File: config.mk
export PLATFORM = ihp-sg13g2
export DESIGN_NAME = mem_arbiter
export DESIGN_NICKNAME = d
export VERILOG_FILES = /design/src/rtl/mem_arbiter.sv
export SDC_FILE = /design/constraint.sdc
export NUM_CORES = 1
export LEC_CHECK = 0
export BUFFER_PORTS_ARGS = -buffer_cell sg13g2_buf_4
export CAP_MARGIN = 20
export CORE_UTILIZATION = 47
export CTS_CLUSTER_DIAMETER = 120
export DETAILED_ROUTE_END_ITERATION = 12
export GPL_TIMING_DRIVEN = 0
export PLACE_DENSITY = 0.79
export SLEW_MARGIN = 5
export SYNTH_ARGS = -nofsm -noshare
export SYNTH_HDL_FRONTEND = slang
export SYNTH_SLANG_ARGS = --single-unit
File: constraint.sdc
create_clock -name clk -period 1 [get_ports clk]
set_clock_uncertainty 0.05 [all_clocks]
set_input_delay 0.15 -clock clk [delete_from_list [all_inputs] [get_ports clk]]
set_output_delay 0.15 -clock clk [all_outputs]
set_load 0.03 [all_outputs]
File: src/rtl/mem_arbiter.sv
// Arbitrates icache/dcache line reads and posted dcache writebacks onto a single
// memory port. One memory operation is in flight at a time; buffered writes drain before reads.
module mem_arbiter #(
  parameter int WORD_SIZE = 32,
  parameter int LINE_SIZE = 128
) (
  input  logic                 clk,
  input  logic                 rst,
  input  logic                 ic_req,
  input  logic [WORD_SIZE-1:0] ic_req_addr,
  output logic                 ic_res,
  output logic [WORD_SIZE-1:0] ic_res_addr,
  output logic [LINE_SIZE-1:0] ic_res_data,
  input  logic                 dc_req,
  input  logic [WORD_SIZE-1:0] dc_req_addr,
  output logic                 dc_res,
  output logic [WORD_SIZE-1:0] dc_res_addr,
  output logic [LINE_SIZE-1:0] dc_res_data,
  input  logic                 dc_write,
  input  logic [WORD_SIZE-1:0] dc_write_addr,
  input  logic [LINE_SIZE-1:0] dc_write_data,
  output logic                 dc_wb_full,
  output logic                 wb_overflow,
  output logic                 mem_req,
  output logic [WORD_SIZE-1:0] mem_req_addr,
  output logic                 mem_write,
  output logic [WORD_SIZE-1:0] mem_write_addr,
  output logic [LINE_SIZE-1:0] mem_write_data,
  input  logic                 mem_res,
  input  logic [WORD_SIZE-1:0] mem_res_addr,
  input  logic [LINE_SIZE-1:0] mem_res_data
);

  typedef enum logic [1:0] {
    ST_IDLE = 2'd0,
    ST_WAIT = 2'd1,
    ST_TURN = 2'd2
  } state_t;

  state_t               state_q, state_d;
  logic                 owner_dc_q, owner_dc_d;
  logic                 last_dc_q, last_dc_d;

  logic [WORD_SIZE-1:0] wb_addr_q [2];
  logic [LINE_SIZE-1:0] wb_data_q [2];
  logic                 wr_ptr_q, rd_ptr_q;
  logic [1:0]           count_q;

  logic                 mem_req_q, mem_write_q, wb_overflow_q;
  logic [WORD_SIZE-1:0] mem_req_addr_q, mem_write_addr_q;
  logic [LINE_SIZE-1:0] mem_write_data_q;

  logic                 wb_full, push, pop, grant, grant_dc;

  assign wb_full  = (count_q == 2'd2);
  assign push     = dc_write && !wb_full;
  assign pop      = (state_q == ST_IDLE) && (count_q != 2'd0);
  assign grant    = (state_q == ST_IDLE) && (count_q == 2'd0) && (ic_req || dc_req);
  // On a tie, the side that was not granted last wins.
  assign grant_dc = dc_req && (!ic_req || !last_dc_q);

  always_comb begin
    state_d     = state_q;
    owner_dc_d  = owner_dc_q;
    last_dc_d   = last_dc_q;
    ic_res      = 1'b0;
    dc_res      = 1'b0;
    ic_res_addr = mem_res_addr;
    ic_res_data = mem_res_data;
    dc_res_addr = mem_res_addr;
    dc_res_data = mem_res_data;
    case (state_q)
      ST_IDLE: begin
        if (grant) begin
          owner_dc_d = grant_dc;
          last_dc_d  = grant_dc;
          state_d    = ST_WAIT;
        end
      end
      ST_WAIT: begin
        if (mem_res) begin
          if (owner_dc_q) dc_res = 1'b1;
          else            ic_res = 1'b1;
          state_d = ST_TURN;
        end
      end
      ST_TURN: state_d = ST_IDLE;
      default: state_d = ST_IDLE;
    endcase
  end

  always_ff @(posedge clk) begin
    if (rst) begin
      state_q          <= ST_IDLE;
      owner_dc_q       <= 1'b0;
      last_dc_q        <= 1'b0;
      wr_ptr_q         <= 1'b0;
      rd_ptr_q         <= 1'b0;
      count_q          <= 2'd0;
      mem_req_q        <= 1'b0;
      mem_req_addr_q   <= '0;
      mem_write_q      <= 1'b0;
      mem_write_addr_q <= '0;
      mem_write_data_q <= '0;
      wb_overflow_q    <= 1'b0;
    end else begin
      state_q       <= state_d;
      owner_dc_q    <= owner_dc_d;
      last_dc_q     <= last_dc_d;
      mem_req_q     <= grant;
      mem_write_q   <= pop;
      wb_overflow_q <= dc_write && wb_full;
      if (grant) mem_req_addr_q <= grant_dc ? dc_req_addr : ic_req_addr;
      if (pop) begin
        mem_write_addr_q <= wb_addr_q[rd_ptr_q];
        mem_write_data_q <= wb_data_q[rd_ptr_q];
        rd_ptr_q         <= ~rd_ptr_q;
      end
      if (push) wr_ptr_q <= ~wr_ptr_q;
      count_q <= count_q + {1'b0, push} - {1'b0, pop};
    end
  end

  // Storage needs no reset; occupancy is tracked by count_q.
  always_ff @(posedge clk) begin
    if (push && !rst) begin
      wb_addr_q[wr_ptr_q] <= dc_write_addr;
      wb_data_q[wr_ptr_q] <= dc_write_data;
    end
  end

  assign dc_wb_full     = wb_full;
  assign wb_overflow    = wb_overflow_q;
  assign mem_req        = mem_req_q;
  assign mem_req_addr   = mem_req_addr_q;
  assign mem_write      = mem_write_q;
  assign mem_write_addr = mem_write_addr_q;
  assign mem_write_data = mem_write_data_q;

endmodule

==> metrics.cfg, run 1 <==
[outcome]
status = finished, violations left
violations = fanout limit, setup timing

[setup_path]
cp_common_cell = buf_8
slowest_stage = dfrbpq_2
cp_cell_sequence = nor2_2, buf_2, nand2b_1, buf_8, buf_16, buf_1, buf_8, buf_16, buf_8, nor2_2, nor3_2
endpoint_kind = register
critPathKind = reg -> reg
cp.required_ns = 1.15
cp_slowest_stage_delay_ns = 0.19
start_kind = register
rrSetupSlack_ns = -0.31
r2r_start = state_q[1]
r2r_end = mem_write_data[51]
worst-path-max-fanout = 8
worstPathArrival_ns = 1.46
rr_worst_depth = 11

[global_routing]
grt_usage = 0.1569
grt_overflow = 0
grt_max_degree = 17
antenna_found_initial = 3
grt_first_pass_wirelength_mm = 202.2
grt_pass1_vias = 21843

[drt]
drt_iter0_drc = 1785
finalWirelength_mm = 156.5
drt-wirelength-per-cell_um = 40.61
ant_nets = 0
drc = 0
viasPerCell = 5.735
firstDrtPassIters = 5
num_vias = 22102

[yosys]
netlist_area_um2 = 44500
ys_seq_elements = 522
ys_warn_count = 1
synth_top_area_share = 0.5747
synth_cell_types = 28
synthTopCellsByArea = dfrbpq_1 57%, mux2_1 20%, buf_1 5.7%, nor2_1 5.3%, nor3_1 3.3%
synth_area_per_cell_um2 = 21.07
netlist_instances = 2112
synth_top_cell_by_area = dfrbpq_1
yosysSeqAreaShare = 0.5747

[clock_network]
cts_buffer_depth = 3
htree_levels = 4
worstSkewPairLatency_ns = 0.33
cts_tree = done
clock_sinks = 522
clock-root-buffer = buf_16
path_clk_slew_ns = 0.03
cts_made_buffers = 83

[sta]
final.period_utilization = 1.309
finalCriticalPeriod_ns = 1.309
drv_fanout = 1
hold_violations = 0
setup_violations = 523
drv_slew = 0
fin_ws_ns = -0.3088
relSlewSlack = 0.8541
fin_setup_tns_ns = -100.96
fmax_mhz = 764.1
worst_pin_slew_ns = 0.3658
rsz0062_at_grt = yes

[finish]
area_growth_pct = 66.90
fin_cells = 3854
layout-drive-gt1-share = 0.3731
fillers = 3029
nets = 4228

[worst_hold_path]
min_from = ic_req_addr[8]
holdPathStages = 3
whs_endpoint = mem_req_addr[8]
hp-class = in -> reg

[placed_design]
hpwl_mm = 113.9
portBuffers = 744
routabilityCongestion = 0.7855
dp.cells = 3498

[power]
powerDensity_nw_per_um2 = 1392
irDropWorstVdd_uv = 37420
total_power_mw = 103.4
p_leak_nw = 2182

[die]
initial_core_util = 0.4731
num_io_pins = 908
die_h_um = 342.7
row_count = 81
die_w_um = 342.7
dieArea_um2 = 117400
coreArea_um2 = 94060
nWellTaps = 0

[job]
maxCapViolCount = 0

-- through the flow --
stage	hold WS (ns)	utilization	area, um2	setup slack (ns)
2_1_floorplan	0.1940	-	48330	-0.07861
3_3_place_gp	0.2498	0.6287	59130	-0.2878
3_5_place_dp	0.2547	0.6380	60010	-1.178
4_1_cts	0.002889	0.7548	71000	-0.2943
5_1_grt	0.003503	0.7895	74260	-0.3767
6_report	0.03347	0.7896	74270	-0.3088
-- metal layers --
metal | global-route usage | routed length [um]
Metal5 | 0 | 236
Metal4 | 0.03697 | 13830
Metal3 | 0.2229 | 61010
Metal2 | 0.3873 | 81430
-- logic make-up (layout without fill, tap and decap cells) --
family | Yosys count | after routing | synth area share
AO/OA/AOI/OAI | 73 | 73 | 0.01896
XOR/XNOR | 2 | 2 | 0.0006524
flip-flops | 522 | 522 | 0.5747
AND/OR/NAND/NOR | 542 | 542 | 0.1002
buffers and inverters | 492 | 1710 | 0.1097
other | 1 | 525 | 0.0001631
multiplexers | 480 | 480 | 0.1957
-- final cells by class --
class	count	area [um2]	area share
inverter	34	190.5	0.002565
tie	522	3788	0.05101
multi-input combinational	1097	15660	0.2108
clock buffer	98	4445	0.05985
sequential	522	25580	0.3444
antenna	3	16.33	0.0002199
buffer	442	5507	0.07414
timing repair buffer	1136	19090	0.2570
-- power breakdown --
| group | switching, mW | internal (mW) |
|---|---|---|
| Combinational | 17.0 | 20.6 |
| Sequential | 4.03 | 40.6 |
| Clock | 6.92 | 14.2 |
-- synth_stat cells --
library cell  count
mux2_1          480
o21ai_1          35
and3_1            2
a221oi_1         32
buf_2            45
a21o_1            2
buf_8            27
nand2b_1          2
nor3_2            1
and2_1            1
nand2_2           1
dfrbpq_1        522
buf_4            17
nor2_1          328
buf_16           19
nor2b_1           3
inv_1            33
buf_1           350
nor3_1          162
xnor2_1           1
inv_2             1
nor2_2            2
nand2b_2          2
nand3b_1         32
xor2_1            1
nand2_1           6
a21oi_1           4
tiehi             1
-- worst max-delay path by stage --
| stage | from | endpoint | slack (ns) | cells after the start |
|---|---|---|---|---|
| 4_1_cts | state_q[0] | mem_write_data[97] | -0.29 | 11 |
| 5_1_grt | state_q[1] | mem_write_data[51] | -0.38 | 11 |
| 2_1_floorplan | count_q[0] | wb_addr_q[0][0] | -0.08 | 7 |
| 3_3_place_gp | rd_ptr_q | mem_write_data[14] | -0.29 | 6 |
| 6_report | state_q[1] | mem_write_data[51] | -0.31 | 11 |
| 3_5_place_dp | count_q[1] | mem_write_data[95] | -1.18 | 11 |
-- critical path, delay by kind of cell (launching register included) --
| family | cells | cell delay, ns |
|---|---|---|
| buffers and inverters | 7 | 0.62 |
| and+or+nand+nor | 4 | 0.34 |
| DFF | 1 | 0.19 |
-- flip-flops by register name (all words and copies together) (netlist names) --
signal / cells
mem_req_addr: 32
mem_write_data: 128
mem_req: 1
wb_data_q: 256
state_q: 2
mem_write_addr: 32
wb_addr_q: 64
wr_ptr_q: 1
last_dc_q: 1
count_q: 2
mem_write: 1
wb_overflow: 1
rd_ptr_q: 1
-- placed cells by master (no fill, tap or decap), types with 2 or more instances in the layout --
cell,count
nor3_1,49
antennanp,3
mux2_1,479
dlygate4sd3_1,168
dfrbpq_1,517
inv_1,33
buf_16,239
tiehi,522
nor2_1,110
a21oi_1,4
nand3b_1,32
nand2_1,6
a221oi_1,32
nor2b_1,2
nand2b_1,2
buf_1,416
buf_2,55
nand2b_2,2
a21o_1,2
nor3_2,114
and3_1,2
buf_4,759
nor2_2,220
o21ai_1,35
buf_8,39
dfrbpq_2,5
-- repair_timing --
item                                   in CTS  in global routing
setup buffers                              36                 71
endpoints found under the hold margin     327                  2
hold buffers                              166                  2
pin swaps                                  89                129
gates resized for setup                   479                318
setup endpoints to repair                 522                529
Note: power is estimated with default switching activity, not from simulation.
==> run 2: changes to the inputs <==
CORE_MARGIN = 20   (was default)
MAX_ROUTING_LAYER = Metal4   (was default)
PLACE_DENSITY = 0.75   (was 0.79)
==> run 2 against run 1 <==
  * The run still ends with fanout limit, setup timing unresolved
  * Via count shrank 2.8%
  * Total power grew 0.35%
  * Clock-buffer cell count is the same
  * Cell area grew 2.4%
  * Sequential share of layout area shrank 0.80 points
  * Die area grew 2.9%
==> metrics.cfg, run 2 (synthesis gave the netlist of run 1 again) <==
[outcome]
status = finished, violations left  ; unchanged
violations = fanout limit, setup timing  ; unchanged

[placed_design]
hpwl_mm = 114.2  ; was 113.9 mm
routabilityCongestion = 1.024  ; was 0.7855
dp.cells = 3498  ; unchanged
dpl_cell_area_um2 = 60010  ; unchanged
portBuffers = 744  ; unchanged

[drt]
finalWirelength_mm = 151.8  ; was 156.5 mm
drc = 0  ; unchanged
viasPerCell = 5.522  ; was 5.735
wl_metal4_mm = 7.407  ; was 13.83 mm
num_vias = 21487  ; was 22,102
firstDrtPassIters = 5  ; unchanged
dr.max_layer_used = Metal4  ; was Metal5
ant_nets = 0  ; unchanged
wl_metal3_mm = 64.18  ; was 61.01 mm
drt_iter0_drc = 1438  ; was 1,785
drt-wirelength-per-cell_um = 39.02  ; was 40.61 um
wl_metal2_mm = 80.24  ; was 81.43 mm

[die]
num_io_pins = 908  ; unchanged
nWellTaps = 0  ; unchanged
initial_core_util = 0.4790  ; was 0.4731
coreArea_um2 = 92900  ; was 94,060 um2
die_h_um = 347.7  ; was 342.7 um
row_count = 80  ; was 81
dieArea_um2 = 120900  ; was 117,400 um2
die_w_um = 347.7  ; was 342.7 um

[sta]
worst_pin_slew_ns = 0.3034  ; was 0.3658 ns
drv_slew = 0  ; unchanged
setup_violations = 522  ; was 523
rsz0062_at_grt = yes  ; unchanged
hold_slack_ns = 0.03272  ; was 0.03347 ns
relSlewSlack = 0.8790  ; was 0.8541
finalCriticalPeriod_ns = 1.340  ; was 1.309 ns
final.period_utilization = 1.340  ; was 1.309
drv_fanout = 1  ; unchanged
hold_violations = 0  ; unchanged
fin_ws_ns = -0.3398  ; was -0.3088 ns
fmax_mhz = 746.4  ; was 764.1 MHz

[setup_path]
worstPathArrival_ns = 1.47  ; was 1.46 ns
slowest_stage = dfrbpq_2  ; unchanged
cp_cell_sequence = nor2_2, buf_1, nor2b_2, buf_8, buf_16, buf_8, buf_16, buf_16, buf_16, buf_16, nor2_2, nor3_1  ; was nor2_2, buf_2, nand2b_1, buf_8, buf_16, buf_1, buf_8, buf_16, buf_8, nor2_2, nor3_2
start_kind = register  ; unchanged
endpoint_kind = register  ; unchanged
critPathKind = reg -> reg  ; unchanged
cp_slowest_stage_delay_ns = 0.18  ; was 0.19 ns
worst-path-max-fanout = 8  ; unchanged
rrSetupSlack_ns = -0.34  ; was -0.31 ns
cp_common_cell = buf_16  ; was buf_8
cp.required_ns = 1.13  ; was 1.15 ns

[clock_network]
htree_levels = 4  ; unchanged
cts_made_buffers = 83  ; unchanged
cts_buffer_depth = 3  ; unchanged
cts_tree = done  ; unchanged
worstSkewPairLatency_ns = 0.34  ; was 0.33 ns
path_clk_slew_ns = 0.03  ; about the same
clock-root-buffer = buf_16  ; unchanged
clock_sinks = 522  ; unchanged

[finish]
layout-drive-gt1-share = 0.3859  ; was 0.3731
largest_reg_flops = 256  ; unchanged
fillers = 2823  ; was 3,029
nets = 4259  ; was 4,228
fin_cells = 3891  ; was 3,854
area_growth_pct = 70.90  ; was 66.90%
largest-register = wb_data_q  ; unchanged
stdcell_area_um2 = 76050  ; was 74,270 um2
layout_commonest_cell = buf_4  ; unchanged
final_cell_mix = 749 x buf_4, 522 x tiehi, 514 x dfrbpq_1  ; was 759 x buf_4, 522 x tiehi, 517 x dfrbpq_1
fin_util = 0.8187  ; was 0.7896

[power]
powerDensity_nw_per_um2 = 1365  ; was 1392 nW/um2
irDropWorstVdd_uv = 21680  ; was 37,420 uV
p_leak_nw = 2043  ; was 2182 nW

[job]
maxCapViolCount = 0  ; unchanged

[global_routing]
grt_pass1_vias = 22427  ; was 21,843
grt_usage = 0.2121  ; was 0.1569
antenna_found_initial = 10  ; was 3
grt_first_pass_wirelength_mm = 205.7  ; was 202.2 mm
grt_max_degree = 17  ; unchanged
grt_overflow = 0  ; unchanged

[worst_hold_path]
hp-class = in -> reg  ; unchanged

==> run 2: cell types whose count changed in the layout (fill, tap and decap cells not counted), moves of 10 or more <==
cell	delta
nor3_1	-13
buf_16	+25
buf_1	-18
buf_4	-10
buf_8	+28
nor3_2	+13
==> run 2: final cells by class <==
class | instances | area [um2] | share of cell area
tie cells | 522 | 3788 | 0.04981
clock buffers | 98 | 4445 | 0.05845
inverters | 34 | 190.5 | 0.002505
plain buffers | 428 | 4734 | 0.06224
flip-flops and latches | 522 | 25590 | 0.3364
repair buffers | 1181 | 21490 | 0.2826
multi-input cells | 1097 | 15770 | 0.2073
diodes | 9 | 48.99 | 0.0006441
==> run 2: final timing paths <==
kind | from | end | cells after the start
max | state_q[1] | mem_write_data[123] | 12
min | ic_req_addr[0] | mem_req_addr[0] | 3
max reg2reg | state_q[1] | mem_write_data[123] | 12
min reg2reg | mem_write_data[33] | mem_write_data[33] | 2
==> run 2: worst max-delay path, delay by kind of cell (launching register included) <==
kind,cells,cell delay [ns]
flops,1,0.18
buf+inv,8,0.58
simple gates,4,0.37
==> run 2: metrics by stage <==
| stage | total power [mW] | worst slack [ns] | TNS, ns |
|---|---|---|---|
| after global placement | 68.71 | -0.2778 | -76.09 |
| final | 103.8 | -0.3398 | -98.23 |
| after floorplan | 59.25 | -0.07861 | -24.50 |
| after global routing | 107.0 | -0.3982 | -124.54 |
| after detailed placement | 70.32 | -1.142 | -260.30 |
| after CTS | 100.4 | -0.2646 | -88.74 |
==> run 2: routing by layer <==
layer   track usage  vias to the layer above
Metal1            -                    10292
Metal2       0.3773                    10515
Metal3       0.2375                      680
Metal4      0.01505                        0
Metal5            -                        -
==> run 2: where the power goes <==
group | internal [mW] | switching, mW
clock | 14.2 | 6.75
combinational | 21.6 | 16.8
sequential | 40.6 | 3.84
==> run 2: timing repair <==
item,CTS,global route
pin swaps,87,116
setup buffers,94,56
hold buffers,174,2
hold endpoints to repair,335,2
resized for setup,738,207
setup endpoints to repair,521,526
==> run 3: changes to the inputs <==
CORE_UTILIZATION = 45   (was 47)
PLACE_DENSITY = 0.72   (was 0.75)
==> run 3 against run 2 <==
  * The flow still finishes with violations (fanout limit, setup timing)
  * Register-to-register slack better by 0.05 ns
  * Utilization is 5.8 points lower
  * Sequential power hardly changed
  * Global-route usage is 1.3 points lower
  * Non-clock buffer count is 2 lower
  * Die area is 3.9% higher
  * Worst setup slack better by 0.052 ns
  * Maximum frequency is 4.1% higher
  * Clock power hardly changed
  * Flip-flop and latch count stayed put
  * Wire length is 2.9% lower
  * Clock-buffer cell count stayed put
  * Critical endpoint is now mem_write_data[22]
  * Largest cell class is now sequential cells
  * Largest power group unchanged
==> metrics.cfg, run 3 (synthesis gave the netlist of run 1 again) <==
[worst_hold_path]
min_from = ic_req_addr[11]  ; was ic_req_addr[0]
holdPathStages = 3  ; unchanged
whs_endpoint = mem_req_addr[11]  ; was mem_req_addr[0]
hp-class = in -> reg  ; unchanged

[sta]
worst_pin_slew_ns = 0.2843  ; was 0.3034 ns
fmax_mhz = 776.7  ; was 746.4 MHz
drv_fanout = 1  ; unchanged
finalCriticalPeriod_ns = 1.288  ; was 1.340 ns
rsz0062_at_grt = yes  ; unchanged
hold_violations = 0  ; unchanged
hold_slack_ns = 0.04106  ; was 0.03272 ns
relSlewSlack = 0.8866  ; was 0.8790
fin_ws_ns = -0.2875  ; was -0.3398 ns
drv_slew = 0  ; unchanged
setup_violations = 520  ; was 522
final.period_utilization = 1.288  ; was 1.340

[drt]
firstDrtPassIters = 4  ; was 5
finalWirelength_mm = 147.5  ; was 151.8 mm
viasPerCell = 5.396  ; was 5.522
num_vias = 20984  ; was 21,487
drt-wirelength-per-cell_um = 37.93  ; was 39.02 um
wl_metal3_mm = 67.24  ; was 64.18 mm
drt_iter0_drc = 1275  ; was 1,438
wl_metal2_mm = 73.53  ; was 80.24 mm
drc = 0  ; unchanged
ant_nets = 0  ; unchanged
wl_metal4_mm = 6.726  ; was 7.407 mm

[die]
nWellTaps = 0  ; unchanged
die_w_um = 354.5  ; was 347.7 um
row_count = 82  ; was 80
die_h_um = 354.5  ; was 347.7 um
num_io_pins = 908  ; unchanged
coreArea_um2 = 97300  ; was 92,900 um2
initial_core_util = 0.4573  ; was 0.4790
dieArea_um2 = 125600  ; was 120,900 um2

[placed_design]
dp_slack_ns = -1.197  ; was -1.142 ns
hpwl_mm = 115.4  ; was 114.2 mm
portBuffers = 744  ; unchanged
dp.cells = 3498  ; unchanged
routabilityCongestion = 1.047  ; was 1.024

[outcome]
status = finished, violations left  ; unchanged
violations = fanout limit, setup timing  ; unchanged

[clock_network]
cts_made_buffers = 83  ; unchanged
worstSkewPairLatency_ns = 0.34  ; about the same
htree_levels = 4  ; unchanged
cts_buffer_depth = 3  ; unchanged
clock-root-buffer = buf_16  ; unchanged
clock_sinks = 522  ; unchanged
path_clk_slew_ns = 0.03  ; about the same
cts_tree = done  ; unchanged

[power]
irDropWorstVdd_uv = 31330  ; was 21,680 uV
powerDensity_nw_per_um2 = 1352  ; was 1365 nW/um2
p_leak_nw = 2350  ; was 2043 nW

[setup_path]
critPathKind = reg -> reg  ; unchanged
cp.required_ns = 1.14  ; was 1.13 ns
rrSetupSlack_ns = -0.29  ; was -0.34 ns
worst-path-max-fanout = 8  ; unchanged
slowest_stage = dfrbpq_2  ; unchanged
cp_slowest_stage_delay_ns = 0.20  ; was 0.18 ns
r2r_end = mem_write_data[22]  ; was mem_write_data[123]
r2r_start = count_q[0]  ; was state_q[1]
endpoint_kind = register  ; unchanged
cp_cell_sequence = nor2_2, nand2b_1, buf_8, buf_16, buf_1, buf_8, buf_8, buf_16, buf_16, nor2_2, nor3_1  ; was nor2_2, buf_1, nor2b_2, buf_8, buf_16, buf_8, buf_16, buf_16, buf_16, buf_16, nor2_2, nor3_1
start_kind = register  ; unchanged
worstPathArrival_ns = 1.43  ; was 1.47 ns
rr_worst_depth = 11  ; was 12

[finish]
largest_reg_flops = 256  ; unchanged
layout_commonest_cell = buf_4  ; unchanged
area_growth_pct = 66.26  ; was 70.90%
largest-register = wb_data_q  ; unchanged
final_cell_mix = 762 x buf_4, 522 x tiehi, 517 x dfrbpq_1  ; was 749 x buf_4, 522 x tiehi, 514 x dfrbpq_1
fillers = 3519  ; was 2,823
nets = 4257  ; was 4,259
layout-drive-gt1-share = 0.3389  ; was 0.3859
fin_cells = 3889  ; was 3,891

[global_routing]
antenna_found_initial = 7  ; was 10
grt_overflow = 0  ; unchanged
grt_first_pass_wirelength_mm = 200.2  ; was 205.7 mm
grt_max_degree = 17  ; unchanged
grt_pass1_vias = 22075  ; was 22,427
grt_usage = 0.1987  ; was 0.2121

[job]
maxCapViolCount = 0  ; unchanged

run 3: cell types whose count changed in the layout (fill, tap and decap cells not counted), sizes merged:
cell,delta
dlygate4sd3,+17
buf,-19
run 3: critical path, delay by kind of cell (launching register included):
kind,cells,cell delay (ns)
buffers and inverters,7,0.52
AND/OR/NAND/NOR,4,0.36
flip-flops,1,0.20
run 3: cell type report:
cell class,instances,area [um2],area share
flip-flops and latches,522,25580,0.3458
repair buffers,1162,19490,0.2634
multi-input cells,1097,15030,0.2031
plain buffers,445,5420,0.07325
clock buffers,98,4445,0.06008
tie cells,522,3788,0.05121
inverters,34,190.5,0.002575
diodes,9,48.99,0.0006621
run 3: power by group:
| part | internal (mW) | switching (mW) |
|---|---|---|
| clock network | 14.2 | 6.71 |
| logic | 19.5 | 15.5 |
| registers | 40.6 | 3.57 |
| total | 74.3 | 25.7 |
run 3: what timing repair did:
item,in CTS,in global routing
setup endpoints to repair,524,530
cloned,0,0
hold endpoints to repair,354,0
gates resized for setup,440,225
hold buffers,193,0
setup buffers,28,76
pin swaps,71,73
run 3: worst max-delay path by stage:
stage,slack (ns),from,cells after the start,endpoint
finish,-0.29,count_q[0],11,mem_write_data[22]
global placement,-0.36,rst,4,mem_req_addr[4]
global route,-0.39,count_q[0],10,mem_write_addr[13]
CTS,-0.25,state_q[0],11,mem_write_data[71]
floorplan,-0.08,count_q[0],7,wb_addr_q[0][0]
detailed placement,-1.20,count_q[1],11,mem_write_data[71]
run 3: per-stage QoR:
stage	utilization	cell area, um2	TNS (ns)	power (mW)
final	0.7604	73990	-97.48	100.0
after global routing	0.7604	73990	-134.52	103.4
after CTS	0.7278	70810	-84.06	97.00
after detailed placement	0.6167	60010	-270.90	70.24
after global placement	0.6077	59130	-101.95	68.85
after floorplan	-	48330	-24.50	59.25
run 3: routing by layer:
metal,GRT usage,up-vias,part of all wire
Metal2,0.3359,10131,0.50
Metal3,0.2390,560,0.46
Metal5,-,-,0
Metal4,0.01113,0,0.046
Metal1,-,10293,-
